`src/rtl/wf_rd_pkg.sv`:
```
// ============================================================================
//  Module   : wf_rd_pkg
//  Purpose  : Shared types, constants and helpers for the TX-bridge write-FIFO
//             reader (FSM states, skid beat record, keep-mask helpers).
//  Revision : 1.0 - initial release
// ============================================================================
`default_nettype none

package wf_rd_pkg;

  // Reader control states
  typedef enum logic [1:0] {
    ST_IDLE  = 2'd0,
    ST_LEN   = 2'd1,
    ST_DATA  = 2'd2,
    ST_DRAIN = 2'd3
  } state_t;

  // Cycles from rden to valid dataout on a normal-mode FIFO
  localparam int FIFO_RD_LAT = 1;

  // Bytes carried by one 64-bit data word
  localparam int QW_BYTES = 8;

  // One stream beat as held in the skid buffer
  typedef struct packed {
    logic [63:0] data;
    logic [7:0]  keep;
    logic        last;
  } beat_t;

  // Lane mask for the final word: a zero remainder means a full word
  function automatic logic [7:0] keep_from_cnt(input logic [2:0] rem);
    if (rem == 3'd0) begin
      return 8'hFF;
    end
    return 8'hFF >> (4'd8 - {1'b0, rem});
  endfunction

  // Number of valid byte lanes in a keep mask
  function automatic logic [3:0] keep_bytes(input logic [7:0] keep);
    logic [3:0] n;
    n = 4'd0;
    for (int i = 0; i < 8; i++) begin
      n = n + {3'b000, keep[i]};
    end
    return n;
  endfunction

endpackage

`default_nettype wire

```
`src/rtl/wf_rd_skid.sv`:
```
// ============================================================================
//  Module   : wf_rd_skid
//  Purpose  : Two-entry registered beat buffer feeding the AXIS master port.
//             Entry 0 is the head; count reports occupancy for credit checks.
//  Revision : 1.0 - initial release
// ============================================================================
`default_nettype none

module wf_rd_skid
  import wf_rd_pkg::*;
(
  input  logic       clk,
  input  logic       reset_,
  input  logic       push,
  input  beat_t      din,
  input  logic       pop,
  output beat_t      head,
  output logic [1:0] count
);

  beat_t ent1;

  // Shift-style two-entry queue; push and pop together keep the count
  always_ff @(posedge clk or negedge reset_) begin
    if (!reset_) begin
      head  <= '0;
      ent1  <= '0;
      count <= 2'd0;
    end else begin
      case ({push, pop})
        2'b10: begin
          if (count == 2'd0) begin
            head <= din;
          end else begin
            ent1 <= din;
          end
          count <= count + 2'd1;
        end
        2'b01: begin
          head  <= ent1;
          count <= count - 2'd1;
        end
        2'b11: begin
          if (count == 2'd2) begin
            head <= ent1;
            ent1 <= din;
          end else begin
            head <= din;
          end
        end
        default: ;
      endcase
    end
  end

endmodule

`default_nettype wire

```
`src/rtl/wf_axis_reader.sv`:
```
// ============================================================================
//  Module   : wf_axis_reader
//  Purpose  : Drains the byte-count FIFO (wcf) and 64-bit data FIFO (wf) of
//             the TX bridge and re-emits each packet as an AXI4-Stream frame.
//  Options  : WF_RD_PKT_STATS_EN adds pkt_cnt / byte_cnt statistics outputs.
//  Revision : 1.0 - initial release
// ============================================================================
`default_nettype none

module wf_axis_reader
  import wf_rd_pkg::*;
#(
  parameter int MAX_BYTES = 9600,
  parameter int CNT_W     = 16
) (
  input  logic        clk,
  input  logic        reset_,
  input  logic        rdempty_wcf,
  input  logic [31:0] dataout_wcf,
  output logic        rden_wcf,
  input  logic        rdempty_wf,
  input  logic [63:0] dataout_wf,
  output logic        rden_wf,
  output logic        m_axis_tvalid,
  input  logic        m_axis_tready,
  output logic [63:0] m_axis_tdata,
  output logic [7:0]  m_axis_tkeep,
  output logic        m_axis_tlast,
  output logic        err_zero_len,
  output logic        err_len,
`ifdef WF_RD_PKT_STATS_EN
  output logic [31:0] pkt_cnt,
  output logic [47:0] byte_cnt,
`endif
  output logic        busy
);

  localparam int QW_W = CNT_W - 2;

  state_t                 state;
  logic [QW_W-1:0]        qw_left;
  logic [QW_W-1:0]        issued;
  logic [7:0]             last_keep;
  logic [FIFO_RD_LAT-1:0] wcf_pipe;
  logic                   rden_last;
  logic                   rd_vld;
  logic                   rd_last;
  logic [1:0]             skid_count;
  beat_t                  skid_din;
  beat_t                  skid_head;
  logic                   skid_pop;
  logic                   out_valid;
  logic [CNT_W-1:0]       cnt_in;
  logic [CNT_W:0]         qw_calc;
  logic                   credit_ok;
  logic                   issue_ok;
  logic                   unused_bits;

  assign cnt_in  = dataout_wcf[CNT_W-1:0];
  assign qw_calc = ({1'b0, cnt_in} + (CNT_W+1)'(QW_BYTES - 1)) >> 3;
  assign unused_bits = &{1'b0, dataout_wcf[31:CNT_W], qw_calc[CNT_W:QW_W]};

  // Credit only looks at registered state: buffered words plus the word
  // returning this cycle. Issue never runs back-to-back so rdempty is fresh.
  assign credit_ok = ({1'b0, skid_count} + {2'b00, rd_vld}) < 3'd2;
  assign issue_ok  = (state == ST_DATA) && !rdempty_wf && !rden_wf &&
                     (issued < qw_left) && credit_ok;

  // Reader FSM: count pop, length decode, data issue and last-beat drain
  always_ff @(posedge clk or negedge reset_) begin
    if (!reset_) begin
      state        <= ST_IDLE;
      rden_wcf     <= 1'b0;
      rden_wf      <= 1'b0;
      rden_last    <= 1'b0;
      wcf_pipe     <= '0;
      rd_vld       <= 1'b0;
      rd_last      <= 1'b0;
      qw_left      <= '0;
      issued       <= '0;
      last_keep    <= 8'h00;
      err_zero_len <= 1'b0;
      err_len      <= 1'b0;
      busy         <= 1'b0;
    end else begin
      rden_wcf     <= 1'b0;
      rden_wf      <= 1'b0;
      rden_last    <= 1'b0;
      err_zero_len <= 1'b0;
      err_len      <= 1'b0;
      wcf_pipe     <= (wcf_pipe << 1) | FIFO_RD_LAT'(rden_wcf);
      rd_vld       <= rden_wf;
      rd_last      <= rden_last;
      case (state)
        ST_IDLE: begin
          if (!rdempty_wcf) begin
            rden_wcf <= 1'b1;
            state    <= ST_LEN;
          end
        end
        ST_LEN: begin
          if (wcf_pipe[FIFO_RD_LAT-1]) begin
            qw_left   <= qw_calc[QW_W-1:0];
            last_keep <= keep_from_cnt(cnt_in[2:0]);
            issued    <= '0;
            if (cnt_in == '0) begin
              err_zero_len <= 1'b1;
              state        <= ST_IDLE;
            end else begin
              err_len <= (32'(cnt_in) > 32'(MAX_BYTES));
              busy    <= 1'b1;
              state   <= ST_DATA;
            end
          end
        end
        ST_DATA: begin
          if (issue_ok) begin
            rden_wf <= 1'b1;
            issued  <= issued + QW_W'(1);
            if ((issued + QW_W'(1)) == qw_left) begin
              rden_last <= 1'b1;
              state     <= ST_DRAIN;
            end
          end
        end
        ST_DRAIN: begin
          if (out_valid && m_axis_tready && skid_head.last) begin
            busy  <= 1'b0;
            state <= ST_IDLE;
          end
        end
        default: state <= ST_IDLE;
      endcase
    end
  end

  assign skid_din.data = dataout_wf;
  assign skid_din.keep = rd_last ? last_keep : 8'hFF;
  assign skid_din.last = rd_last;
  assign out_valid     = (skid_count != 2'd0);
  assign skid_pop      = out_valid && m_axis_tready;

  wf_rd_skid u_skid (
    .clk    (clk),
    .reset_ (reset_),
    .push   (rd_vld),
    .din    (skid_din),
    .pop    (skid_pop),
    .head   (skid_head),
    .count  (skid_count)
  );

  assign m_axis_tvalid = out_valid;
  assign m_axis_tdata  = skid_head.data;
  assign m_axis_tkeep  = skid_head.keep;
  assign m_axis_tlast  = skid_head.last;

`ifdef WF_RD_PKT_STATS_EN
  // Packet and byte statistics on accepted beats; both wrap silently
  always_ff @(posedge clk or negedge reset_) begin
    if (!reset_) begin
      pkt_cnt  <= 32'd0;
      byte_cnt <= 48'd0;
    end else if (skid_pop) begin
      byte_cnt <= byte_cnt + 48'(keep_bytes(skid_head.keep));
      if (skid_head.last) begin
        pkt_cnt <= pkt_cnt + 32'd1;
      end
    end
  end
`endif

endmodule

`default_nettype wire

```
`config.mk`:
```
export PLATFORM = ihp-sg13g2
export DESIGN_NAME = wf_axis_reader
export DESIGN_NICKNAME = d
export VERILOG_FILES = /design/src/rtl/wf_rd_pkg.sv /design/src/rtl/wf_rd_skid.sv /design/src/rtl/wf_axis_reader.sv
export SDC_FILE = /design/constraint.sdc
export NUM_CORES = 1
export LEC_CHECK = 0
export ABC_CLOCK_PERIOD_IN_PS = 2200
export BUFFER_PORTS_ARGS = -buffer_cell sg13g2_buf_2
export CORE_MARGIN = 22
export CORE_UTILIZATION = 40
export CTS_CLUSTER_DIAMETER = 60
export DETAILED_ROUTE_END_ITERATION = 12
export GPL_TIMING_DRIVEN = 0
export HOLD_SLACK_MARGIN = 0.06
export SLEW_MARGIN = 25
export SYNTH_ARGS = -nofsm -noshare
export SYNTH_HDL_FRONTEND = slang
export SYNTH_HIERARCHICAL = 1
export SYNTH_SLANG_ARGS = --single-unit
```
`constraint.sdc`:
```
create_clock -name clk -period 2.2 [get_ports clk]
set_input_delay 0.44 -clock clk [delete_from_list [all_inputs] [get_ports clk]]
set_output_delay 0.44 -clock clk [all_outputs]
set_load 0.02 [all_outputs]
```
`ihp-sg13g2_excerpts/config.mk`:
```
# From ihp-sg13g2/config.mk (excerpt)
# The design's config.mk overrides what is set with ?=.
export DONT_USE_CELLS += \
sg13g2_lgcp_1 \
sg13g2_sighold \
sg13g2_slgcp_1 \
sg13g2_dfrbp_2
export IO_PLACER_V ?= Metal2
export IO_PLACER_H ?= Metal3
export MIN_ROUTING_LAYER    ?= Metal2
export MAX_ROUTING_LAYER    ?= Metal5
```
`ihp-sg13g2_excerpts/tech.lef`:
```
# From ihp-sg13g2/lef/sg13g2_tech.lef (excerpt)
LAYER Metal2
  TYPE ROUTING ;
  DIRECTION VERTICAL ;
  PITCH 0.48 ;
  WIDTH 0.20 ;
END Metal2
LAYER Metal3
  TYPE ROUTING ;
  DIRECTION HORIZONTAL ;
  PITCH 0.42 ;
  WIDTH 0.20 ;
END Metal3
LAYER Metal4
  TYPE ROUTING ;
  DIRECTION VERTICAL ;
  PITCH 0.48 ;
  WIDTH 0.20 ;
END Metal4
LAYER Metal5
  TYPE ROUTING ;
  DIRECTION HORIZONTAL ;
  PITCH 0.42 ;
  WIDTH 0.20 ;
END Metal5
# From ihp-sg13g2/lef/sg13g2_stdcell.lef (excerpt)
SITE CoreSite
  CLASS CORE ;
  SIZE 0.48 BY 3.78 ;
END CoreSite
```
`ihp-sg13g2_excerpts/setRC.tcl`:
```
# From ihp-sg13g2/setRC.tcl (excerpt)
# kohm/um and pF/um, for estimates until the routed wires are extracted.
set_layer_rc -layer Metal2 -resistance 2.53519E-03 -capacitance 1.69121E-04
set_layer_rc -layer Metal3 -resistance 1.54329E-03 -capacitance 1.82832E-04
set_layer_rc -layer Metal4 -resistance 6.31424E-04 -capacitance 1.66454E-04
set_layer_rc -layer Metal5 -resistance 6.84051E-04 -capacitance 8.57431E-05
set_wire_rc -signal -resistance 2.07259E-03 -capacitance 1.73072E-04
set_wire_rc -clock -resistance 2.48603E-03 -capacitance 1.44812E-04
```
`ihp-sg13g2_excerpts/cells.lib`:
```
/* An excerpt, not the whole library; the values are those that the flow read. It holds, for a
   selection of cell families, the type with the most total area after synthesis of the first run.
   It also covers part of the worst setup path after layout of the first run. Some of that path's
   arcs have their delay table, in full. Further tables are examples, with their first few index
   points only. Everything else is left out. */
/* ihp-sg13g2/lib/sg13g2_stdcell_typ_1p20V_25C.lib */
library (sg13g2_stdcell_typ_1p20V_25C) {
  delay_model : table_lookup;
  capacitive_load_unit (1,pf);
  leakage_power_unit : "1pW";
  time_unit : "1ns";
  voltage_unit : "1V";
  input_threshold_pct_fall : 50;
  input_threshold_pct_rise : 50;
  nom_temperature : 25;
  nom_voltage : 1.2;
  output_threshold_pct_fall : 50;
  output_threshold_pct_rise : 50;
  slew_lower_threshold_pct_fall : 20;
  slew_lower_threshold_pct_rise : 20;
  slew_upper_threshold_pct_fall : 80;
  slew_upper_threshold_pct_rise : 80;
  operating_conditions (sg13g2_stdcell_typ_1p20V_25C) {
    process : 1;
    temperature : 25;
    voltage : 1.2;
  }
  lu_table_template (TIMING_DELAY_7x7ds1) {
    variable_1 : input_net_transition;
    variable_2 : total_output_net_capacitance;
  }
  power_lut_template (passive_POWER_7x1ds1) {
    variable_1 : input_transition_time;
  }
  cell (sg13g2_and2_1) {
    area : 9.072;
    pin (X) {
      direction : "output";
      function : "(A*B)";
      timing () {
        related_pin : "B";
        timing_sense : positive_unate;
        timing_type : combinational;
        cell_rise (TIMING_DELAY_7x7ds1) {
          index_1 ("0.0186, 0.0966, 0.174, 0.3294, 0.6408, 1.263, 2.5074");
          index_2 ("0.001, 0.0234, 0.039, 0.0648, 0.108, 0.18, 0.3");
          values ( \
            "0.0708644, 0.139707, 0.183297, 0.254913, 0.374553, 0.573992, 0.906072", \
            "0.101782, 0.171414, 0.21506, 0.286705, 0.406499, 0.60576, 0.938076", \
            "0.12286, 0.19369, 0.237393, 0.309169, 0.428788, 0.628273, 0.960245", \
            "0.153264, 0.226618, 0.270243, 0.341977, 0.461873, 0.661303, 0.993491", \
            "0.194895, 0.275986, 0.319144, 0.390797, 0.510158, 0.709518, 1.04161", \
            "0.249501, 0.343695, 0.388548, 0.460117, 0.57928, 0.778562, 1.11102", \
            "0.321032, 0.436225, 0.485923, 0.559083, 0.679413, 0.879465, 1.2122" \
          );
        }
      }
    }
    pin (A) {
      direction : "input";
      capacitance : 0.00254256;
    }
    pin (B) {
      direction : "input";
      capacitance : 0.00253612;
    }
  }
  cell (sg13g2_buf_2) {
    area : 9.072;
    pin (X) {
      direction : "output";
      function : "A";
      timing () {
        related_pin : "A";
        timing_sense : positive_unate;
        timing_type : combinational;
        cell_rise (TIMING_DELAY_7x7ds1) {
          index_1 ("0.0186, 0.0966, 0.174, 0.3294, 0.6408, 1.263, 2.5074");
          index_2 ("0.001, 0.0468, 0.078, 0.1296, 0.216, 0.36, 0.6");
          values ( \
            "0.0560683, 0.126202, 0.169967, 0.241918, 0.362315, 0.562233, 0.895548", \
            "0.0935084, 0.164723, 0.20844, 0.280341, 0.400506, 0.601202, 0.934418", \
            "0.117733, 0.190429, 0.234213, 0.306203, 0.42641, 0.626761, 0.960431", \
            "0.152792, 0.229717, 0.272788, 0.344359, 0.46425, 0.664215, 0.997503", \
            "0.200937, 0.287749, 0.330368, 0.401223, 0.520785, 0.719891, 1.05289", \
            "0.26609, 0.368462, 0.411913, 0.48229, 0.601108, 0.800279, 1.13212", \
            "0.354724, 0.48041, 0.528316, 0.600564, 0.719995, 0.917843, 1.24889" \
          );
        }
      }
    }
    pin (A) {
      direction : "input";
      capacitance : 0.00261926;
    }
  }
  cell (sg13g2_dfrbpq_1) {
    area : 48.9888;
    cell_leakage_power : 510.516;
    pin (Q) {
      direction : "output";
      function : "IQ";
    }
    pin (CLK) {
      direction : "input";
      capacitance : 0.00276968;
      internal_power () {
        rise_power (passive_POWER_7x1ds1) {
          index_1 ("0.0186, 0.0966");
          values ( \
            "0.0110468, 0.0106605" \
          );
        }
      }
    }
    pin (D) {
      direction : "input";
      capacitance : 0.00141962;
    }
    pin (RESET_B) {
      direction : "input";
      capacitance : 0.00508666;
    }
    ff (IQ,IQN) {
      clear : "RESET_B'";
      clocked_on : "CLK";
      next_state : "D";
    }
  }
  cell (sg13g2_mux2_1) {
    area : 18.144;
    cell_leakage_power : 246.339;
    pin (X) {
      direction : "output";
      function : "(!S*A0)+(S*A1)";
    }
    pin (A0) {
      direction : "input";
      capacitance : 0.00278055;
    }
    pin (A1) {
      direction : "input";
      capacitance : 0.00288461;
    }
    pin (S) {
      direction : "input";
      capacitance : 0.00505031;
    }
  }
  cell (sg13g2_nand4_1) {
    area : 10.8864;
    cell_leakage_power : 91.5718;
    pin (Y) {
      direction : "output";
      function : "!(A*B*C*D)";
    }
    pin (A) {
      direction : "input";
      capacitance : 0.00287103;
    }
    pin (B) {
      direction : "input";
      capacitance : 0.00301034;
    }
    pin (C) {
      direction : "input";
      capacitance : 0.00302907;
    }
    pin (D) {
      direction : "input";
      capacitance : 0.00299934;
    }
  }
  cell (sg13g2_nor2b_1) {
    area : 9.072;
    cell_leakage_power : 130.258;
    pin (Y) {
      direction : "output";
      function : "!(A+!B_N)";
    }
    pin (A) {
      direction : "input";
      capacitance : 0.00292348;
    }
    pin (B_N) {
      direction : "input";
      capacitance : 0.00226593;
    }
  }
  cell (sg13g2_o21ai_1) {
    area : 9.072;
    cell_leakage_power : 126.64;
    pin (Y) {
      direction : "output";
      function : "!((A1+A2)*B1)";
    }
    pin (A1) {
      direction : "input";
      capacitance : 0.00337155;
    }
    pin (A2) {
      direction : "input";
      capacitance : 0.0033406;
    }
    pin (B1) {
      direction : "input";
      capacitance : 0.00320963;
    }
  }
  cell (sg13g2_or2_1) {
    area : 9.072;
    pin (X) {
      direction : "output";
      function : "(A+B)";
      timing () {
        related_pin : "A";
        timing_sense : positive_unate;
        timing_type : combinational;
        cell_rise (TIMING_DELAY_7x7ds1) {
          index_1 ("0.0186, 0.0966, 0.174, 0.3294, 0.6408, 1.263, 2.5074");
          index_2 ("0.001, 0.0234, 0.039, 0.0648, 0.108, 0.18, 0.3");
          values ( \
            "0.0563667, 0.122341, 0.165774, 0.237463, 0.357008, 0.555979, 0.887581", \
            "0.0935304, 0.160028, 0.203514, 0.275138, 0.394738, 0.594669, 0.925671", \
            "0.117497, 0.184864, 0.228309, 0.299867, 0.419418, 0.618627, 0.95038", \
            "0.152188, 0.221451, 0.264793, 0.336617, 0.45612, 0.655116, 0.987167", \
            "0.198737, 0.275622, 0.318411, 0.389313, 0.508599, 0.707384, 1.03908", \
            "0.261431, 0.350174, 0.393657, 0.464476, 0.583084, 0.781821, 1.1128", \
            "0.339497, 0.449747, 0.495955, 0.566761, 0.686559, 0.884863, 1.21571" \
          );
        }
      }
    }
    pin (A) {
      direction : "input";
      capacitance : 0.00246875;
    }
    pin (B) {
      direction : "input";
      capacitance : 0.00229712;
    }
  }
}
```
### Use of the excerpt's cells after synthesis of the first run

Instances and area:

| library cell | count | total area (um2) |
|---|---|---|
| dfrbpq_1 | 195 | 9552.8 |
| o21ai_1 | 182 | 1651.1 |
| mux2_1 | 76 | 1378.9 |
| nand4_1 | 86 | 936.2 |
| nor2b_1 | 89 | 807.4 |
| and2_1 | 84 | 762.0 |
| buf_2 | 22 | 199.6 |
| or2_1 | 5 | 45.4 |
| other types (28) | 377 | 3697.7 |
| total | 1116 | 19031.2 |

### Worst setup path after layout of the first run, arc by arc

With extracted wires. A load is pins plus wire; the timer also models wire resistance, so a delay can differ from the table's value at that load.

| start of the path | value |
|---|---|
| path kind | register -> register |
| launch clock arrival | 0.3735 ns |

Arcs:

| library cell | pins | transitions | wire delay to the input (ns) | slew at the input (ns) | fanout | output load (pF) | arc delay (ns) |
|---|---|---|---|---|---|---|---|
| dfrbpq_1 | CLK to Q | rise to rise | 0.0000 | 0.0301 | 6 | 0.0397 | 0.2722 |
| or2_1 | A to X | rise to rise | 0.0008 | 0.1661 | 2 | 0.0170 | 0.1627 |
| and2_1 | B to X | rise to rise | 0.0004 | 0.0787 | 2 | 0.0248 | 0.1676 |
| buf_4 | A to X | rise to rise | 0.0008 | 0.1085 | 6 | 0.0284 | 0.1397 |
| nand2b_1 | A_N to Y | rise to rise | 0.0007 | 0.0467 | 2 | 0.0092 | 0.0881 |
| a21o_1 | A2 to X | rise to rise | 0.0001 | 0.0512 | 1 | 0.0099 | 0.1267 |
| buf_8 | A to X | rise to rise | 0.0001 | 0.0538 | 3 | 0.0322 | 0.0851 |
| buf_2 | A to X | rise to rise | 0.0003 | 0.0301 | 8 | 0.0980 | 0.2012 |
| buf_8 | A to X | rise to rise | 0.0051 | 0.2043 | 3 | 0.0231 | 0.1343 |
| buf_1 | A to X | rise to rise | 0.0000 | 0.0333 | 8 | 0.0659 | 0.2395 |
| mux2_1 | S to X | rise to fall | 0.0013 | 0.2722 | 1 | 0.0068 | 0.2295 |

| end of the path | value |
|---|---|
| data arrival time | 2.2299 ns |
| required time | 2.4477 ns |
| slack | 0.2179 ns |

==> flow_metrics.env, run 1 <==
export IMPL_portBuffers=162
export IMPL_core_area_um2=47000
export IMPL_cts_tree="done"
export IMPL_yosys_area_share_xor_xnor=0.0214
export IMPL_synthesis_nets=1217
export IMPL_clkSinkCount=195
export IMPL_seqCellArea_um2=9550
export IMPL_min_period_ns=1.98
export IMPL_violations="max-fanout violations"
export IMPL_synth_cells=1116
export IMPL_cp_max_fo=8
export IMPL_status="finished with violations"
export IMPL_clk_latency_ns=0.39
export IMPL_start_kind="flop"
export IMPL_clockBufferDepth=3
export IMPL_worstPathArrival_ns=2.23
export IMPL_ir_drop_mv=10.6
export IMPL_synthMuxAreaShare=0.0725
export IMPL_relSlewSlack=0.867
export IMPL_power_density_nw_per_um2=637
export IMPL_synth_ff_type="dfrbpq_1"
export IMPL_die_area_um2=68700
export IMPL_grt_usage=0.0856
export IMPL_dp_slack_ns=0.00161
export IMPL_nFillCells=2795
export IMPL_ys_types=36
export IMPL_setup_viol=0
export IMPL_p_leak_nw=1640
export IMPL_die_h_um=262
export IMPL_final_common_cell="dfrbpq_1"
export IMPL_vias=9316
export IMPL_clock_skew_ns=0.0170
export IMPL_synth_area_um2=19000
export IMPL_min_period_over_period=0.901
export IMPL_overflow=0
export IMPL_hold_viol=0
export IMPL_remaining_drc_errors=0
export IMPL_cts_resized=0
export IMPL_grt_max_degree=17
export IMPL_antenna_left=0
export IMPL_crit_type="reg2reg"
export IMPL_io_pins=180
export IMPL_place_hpwl_mm=35.3
export IMPL_synthSimpleGateAreaFrac=0.234
export IMPL_setup_tns_ns=0
export IMPL_num_antenna_cells=0
export IMPL_vias_per_cell=6.40
export IMPL_drt_wl_total_mm=45.0
export IMPL_dr_pass1_iters=4
export IMPL_ys_warn_count=4
export IMPL_worstMarginPinSlew_ns=0.334
export IMPL_cp_required_ns=2.45
export IMPL_place_congestion=0.574
export IMPL_setup_slack_ns=0.218
export IMPL_antenna_found_initial=0
export IMPL_clock_root_buffer="buf_8"
export IMPL_holdCritPathClass="reg2reg"
export IMPL_final_cell_mix="dfrbpq_1 (195), buf_2 (185), o21ai_1 (182)"
export IMPL_grt_pass1_vias=9493
export IMPL_grt_pass1_wl_mm=67.9
export IMPL_ys_seq_area_frac=0.502
export IMPL_synth_comb_area_leader="simple AND/OR/NAND/NOR gates"
export IMPL_drive_gt1_frac=0.181
export IMPL_synth_seq_cells=195
export IMPL_slew_violations=0
export IMPL_start_util=0.405
export IMPL_drv_fanout=1
export IMPL_maxCapViolCount=0
export IMPL_synth_compound_area_frac=0.115
export IMPL_cts_htree_levels=5
export IMPL_critPathCaptureType="flop"
export IMPL_cts_hold_buf=0
export IMPL_wl_per_cell_um=30.9
export IMPL_cts_setup_buffers=0
export IMPL_fin_hold_ws_ns=0.188
export IMPL_rsz0062_at_grt="no"
export IMPL_tap_cells=0
export IMPL_layout_nets=1556
export IMPL_multi_input_area_um2=8420
export IMPL_drtIter0Drc=550
export IMPL_clk_pin_slew_ns=0.03
export IMPL_power_mw=14.6
export IMPL_fmax_mhz=505
export IMPL_syn_area_per_cell_um2=17.1
export IMPL_die_w_um=262
export IMPL_areaGrowthSynthToFinish_pct=20.5
export IMPL_final_core_util=0.489
export IMPL_std_cell_rows=57
export IMPL_numCtsBuffers=49
## logic make-up (layout without fill, tap and decap cells)
family,Yosys count,in the layout
simple gates,473,473
compound gates,230,230
flops,195,195
buf+inv,114,454
mux,76,76
xor+xnor,28,28
## per-layer routing
metal,GRT usage,wire (µm)
Metal2,0.210,22900
Metal3,0.140,20900
Metal4,0.0000634,1280
Metal5,0,0
## path summary, 6_finish.rpt
| kind | startpoint | to | slack [ns] | cells after the start |
|---|---|---|---|---|
| max in group asynchronous | reset_ | u_skid/head[7] | 0.81 | 6 |
| min in group asynchronous | reset_ | u_skid/head[50] | 0.49 | 2 |
| hold reg to reg | rden_last | rd_last | 0.19 | 0 |
| setup reg to reg | u_skid/count[1] | u_skid/ent1[2] | 0.22 | 10 |
| hold / removal | rden_last | rd_last | 0.19 | 0 |
| setup / recovery | u_skid/count[1] | u_skid/ent1[2] | 0.22 | 10 |
## sequential cells by signal, summed over array words and instances, names as in the netlist, 2 cells and up
signal / flops
issued: 14
u_skid/head: 73
qw_left: 14
state: 2
u_skid/ent1: 73
u_skid/count: 2
last_keep: 8
## area by class of cell
type,count,share of cell area
Buffer,94,0.0412
Multi-Input combinational cell,807,0.367
Clock inverter,3,0.000712
Sequential cell,195,0.416
Clock buffer,49,0.0656
Inverter,20,0.00483
Timing Repair Buffer,288,0.104
## worst max-delay path: stages, from the launching register on
cell,delay [ns]
dfrbpq_1,0.27
or2_1,0.16
and2_1,0.17
buf_4,0.14
nand2b_1,0.09
a21o_1,0.13
buf_8,0.09
buf_2,0.20
buf_8,0.13
buf_1,0.24
mux2_1,0.23
## cell usage after synthesis (12+ instances only)
cell type,n,share of area
o21ai_1,182,0.087
nand3_1,92,0.044
buf_2,22,0.010
xnor2_1,16,0.012
mux2_1,76,0.072
nand4_1,86,0.049
inv_1,19,0.0054
a21o_1,12,0.0080
nand2b_1,26,0.012
and2_1,84,0.040
xor2_1,12,0.0092
nor2b_1,89,0.042
nor2_1,20,0.0076
buf_1,55,0.021
dfrbpq_1,195,0.50
nand2_1,38,0.014
a21oi_1,25,0.012
## power by group
group	internal, mW	switching (mW)
Clock	2.16	1.11
Sequential	6.61	0.457
Combinational	1.91	2.36
Total	10.7	3.93
## stage by stage
stage                     area, µm²  instances
after detailed placement      21400       1401
final                         22900       1456
after floorplan               19000       1116
after global placement        20500       1278
after global routing          22900       1456
after CTS                     22900       1453
Note: power is estimated with default switching activity, not from simulation.
==> inputs of run 2 (changes only) <==
==> constraint.sdc (replaced) <==
create_clock -name clk -period 2.2 [get_ports clk]
set_input_delay 0 -clock clk [delete_from_list [all_inputs] [get_ports clk]]
set_output_delay 0 -clock clk [all_outputs]
set_load 0.02 [all_outputs]
==> flow_metrics.env, run 2 (synthesized netlist as in run 1, its figures left out) <==
export IMPL_status="finished with violations"
export IMPL_reg_top3="u_skid/ent1: 73 flops, u_skid/head: 73 flops"
export IMPL_worstMarginPinSlew_ns=0.330
export IMPL_grt_pass1_wl_mm=70.2
export IMPL_placed_cell_area_um2=21400
export IMPL_crit_type="reg2reg"
export IMPL_place_congestion=0.574
export IMPL_setup_viol=0
export IMPL_antenna_left=0
export IMPL_reg2regPathDepth=10
export IMPL_switchingPower_mw=3.96
export IMPL_fin_area_um2=24500
export IMPL_die_h_um=262
export IMPL_startpoint="u_skid/count[1]"
export IMPL_ir_drop_mv=10.6
export IMPL_critPathCaptureType="flop"
export IMPL_holdCritPathClass="in2async"
export IMPL_clk_pin_slew_ns=0.03
export IMPL_nFillCells=2656
export IMPL_clockBufferDepth=3
export IMPL_cp_required_ns=2.45
export IMPL_clock_skew_ns=0.0177
export IMPL_critPathMaxStageDelay_ns=0.26
export IMPL_path_depth=10
export IMPL_die_area_um2=68700
export IMPL_portBuffers=162
export IMPL_antenna_found_initial=0
export IMPL_rrSetupSlack_ns=0.23
export IMPL_violations="max-fanout violations"
export IMPL_grt_max_degree=17
export IMPL_slew_violations=0
export IMPL_cp_num_buf_inv=5
export IMPL_instances_no_fill=1550
export IMPL_layout_nets=1650
export IMPL_std_cell_rows=57
export IMPL_place_hpwl_mm=35.3
export IMPL_final_cell_mix="dfrbpq_1 (195), buf_2 (185), o21ai_1 (182)"
export IMPL_grt_pass1_vias=9891
export IMPL_endpoint="u_skid/ent1[2]"
export IMPL_start_kind="flop"
export IMPL_comb_power_share=0.298
export IMPL_setup_tns_ns=0
export IMPL_p_clk_frac=0.223
export IMPL_route_metal4_wl_mm=1.35
export IMPL_cp_cell_sequence="or2_1 > and2_1 > buf_4 > nand2b_1 > a21o_1 > buf_8 > buf_2 > buf_8 > buf_1 > mux2_1"
export IMPL_vias=9721
export IMPL_pwr_share_seq=0.479
export IMPL_grt_usage=0.0882
export IMPL_cts_tree="done"
export IMPL_remaining_drc_errors=0
export IMPL_multi_input_area_um2=8420
export IMPL_routed_wl_metal3_mm=20.9
export IMPL_wl_per_cell_um=29.8
export IMPL_cp_max_fo=8
export IMPL_crit_top_cell="buf_8"
export IMPL_drive_gt1_frac=0.170
export IMPL_r2r_end="u_skid/ent1[2]"
export IMPL_switching_share=0.269
export IMPL_clock_root_buffer="buf_8"
export IMPL_cts_htree_levels=5
export IMPL_min_period_over_period=0.896
export IMPL_r2r_start="u_skid/count[1]"
export IMPL_power_density_nw_per_um2=602
export IMPL_p_leak_nw=1580
export IMPL_drv_fanout=1
export IMPL_drt_wl_total_mm=46.2
export IMPL_maxCapViolCount=0
export IMPL_final_common_cell="dfrbpq_1"
export IMPL_slowest_stage="dfrbpq_1"
export IMPL_rsz0062_at_grt="no"
export IMPL_min_period_ns=1.97
export IMPL_numCtsBuffers=49
export IMPL_dpl_cell_count=1401
export IMPL_core_area_um2=47000
export IMPL_io_pins=180
export IMPL_clk_latency_ns=0.39
export IMPL_metal2Wirelength_mm=23.9
export IMPL_tap_cells=0
export IMPL_areaGrowthSynthToFinish_pct=28.6
export IMPL_start_util=0.405
export IMPL_dr_pass1_iters=4
export IMPL_fmax_mhz=507
export IMPL_cts_setup_buffers=0
export IMPL_worstPathArrival_ns=2.22
export IMPL_crit_family="buffers and inverters"
export IMPL_overflow=0
export IMPL_seqCellArea_um2=9550
export IMPL_num_antenna_cells=0
export IMPL_clkSinkCount=195
export IMPL_die_w_um=262
export IMPL_hold_viol=0
export IMPL_vias_per_cell=6.27
export IMPL_relSlewSlack=0.868
export IMPL_intPower_mw=10.8
export IMPL_drtIter0Drc=493
[run 2: routing by layer]
metal | track usage | share of wire | up-vias
Metal2 | 0.218 | 0.52 | 4514
Metal1 | - | - | 4975
Metal4 | 0.0000634 | 0.029 | 2
Metal3 | 0.142 | 0.45 | 230
Metal5 | 0 | 0.00030 | -
[run 2: cell type report]
| class | instances | share of cell area |
|---|---|---|
| plain buffers | 94 | 0.0386 |
| clock buffers | 49 | 0.0615 |
| clock inverters | 3 | 0.000667 |
| inverters | 20 | 0.00452 |
| multi-input cells | 807 | 0.344 |
| flip-flops and latches | 195 | 0.390 |
| repair buffers | 382 | 0.160 |
[run 2: timing repair]
action | 4_1_cts | 5_1_grt
hold buffers | 94 | 0
gates resized for setup | 0 | 1
setup endpoints to repair | 0 | 47
hold endpoints to repair | 155 | 0
[run 2: stage by stage]
stage	power, mW	hold WS, ns	util	setup WS [ns]
detailed placement	11.4	0.137	0.456	0.0387
finish	14.7	0.0539	0.521	0.229
global route	15.4	0.0811	0.521	0.0424
floorplan	9.72	0.0627	-	0.891
global placement	11.1	0.129	0.437	-0.579
CTS	14.8	0.0656	0.521	0.0108
[run 2: power by group through the flow]
| stage | registers [mW] | clock network [mW] | logic, mW |
|---|---|---|---|
| 3_5_place_dp | 7.10 | 0 | 4.26 |
| 2_1_floorplan | 7.33 | 0 | 2.39 |
| 3_3_place_gp | 7.12 | 0 | 3.97 |
| 4_1_cts | 7.06 | 3.30 | 4.39 |
| 5_1_grt | 7.16 | 3.46 | 4.80 |
| 6_report | 7.06 | 3.28 | 4.39 |
[run 2: how the worst min path moves through the flow]
stage	start	to	depth (start not counted)
2_1_floorplan	rdempty_wcf	rden_wcf	1
3_3_place_gp	rdempty_wcf	rden_wcf	2
3_5_place_dp	rdempty_wcf	rden_wcf	2
4_1_cts	rdempty_wf	issued[4]	6
5_1_grt	rdempty_wf	issued[5]	6
6_report	reset_	u_skid/head[50]	2
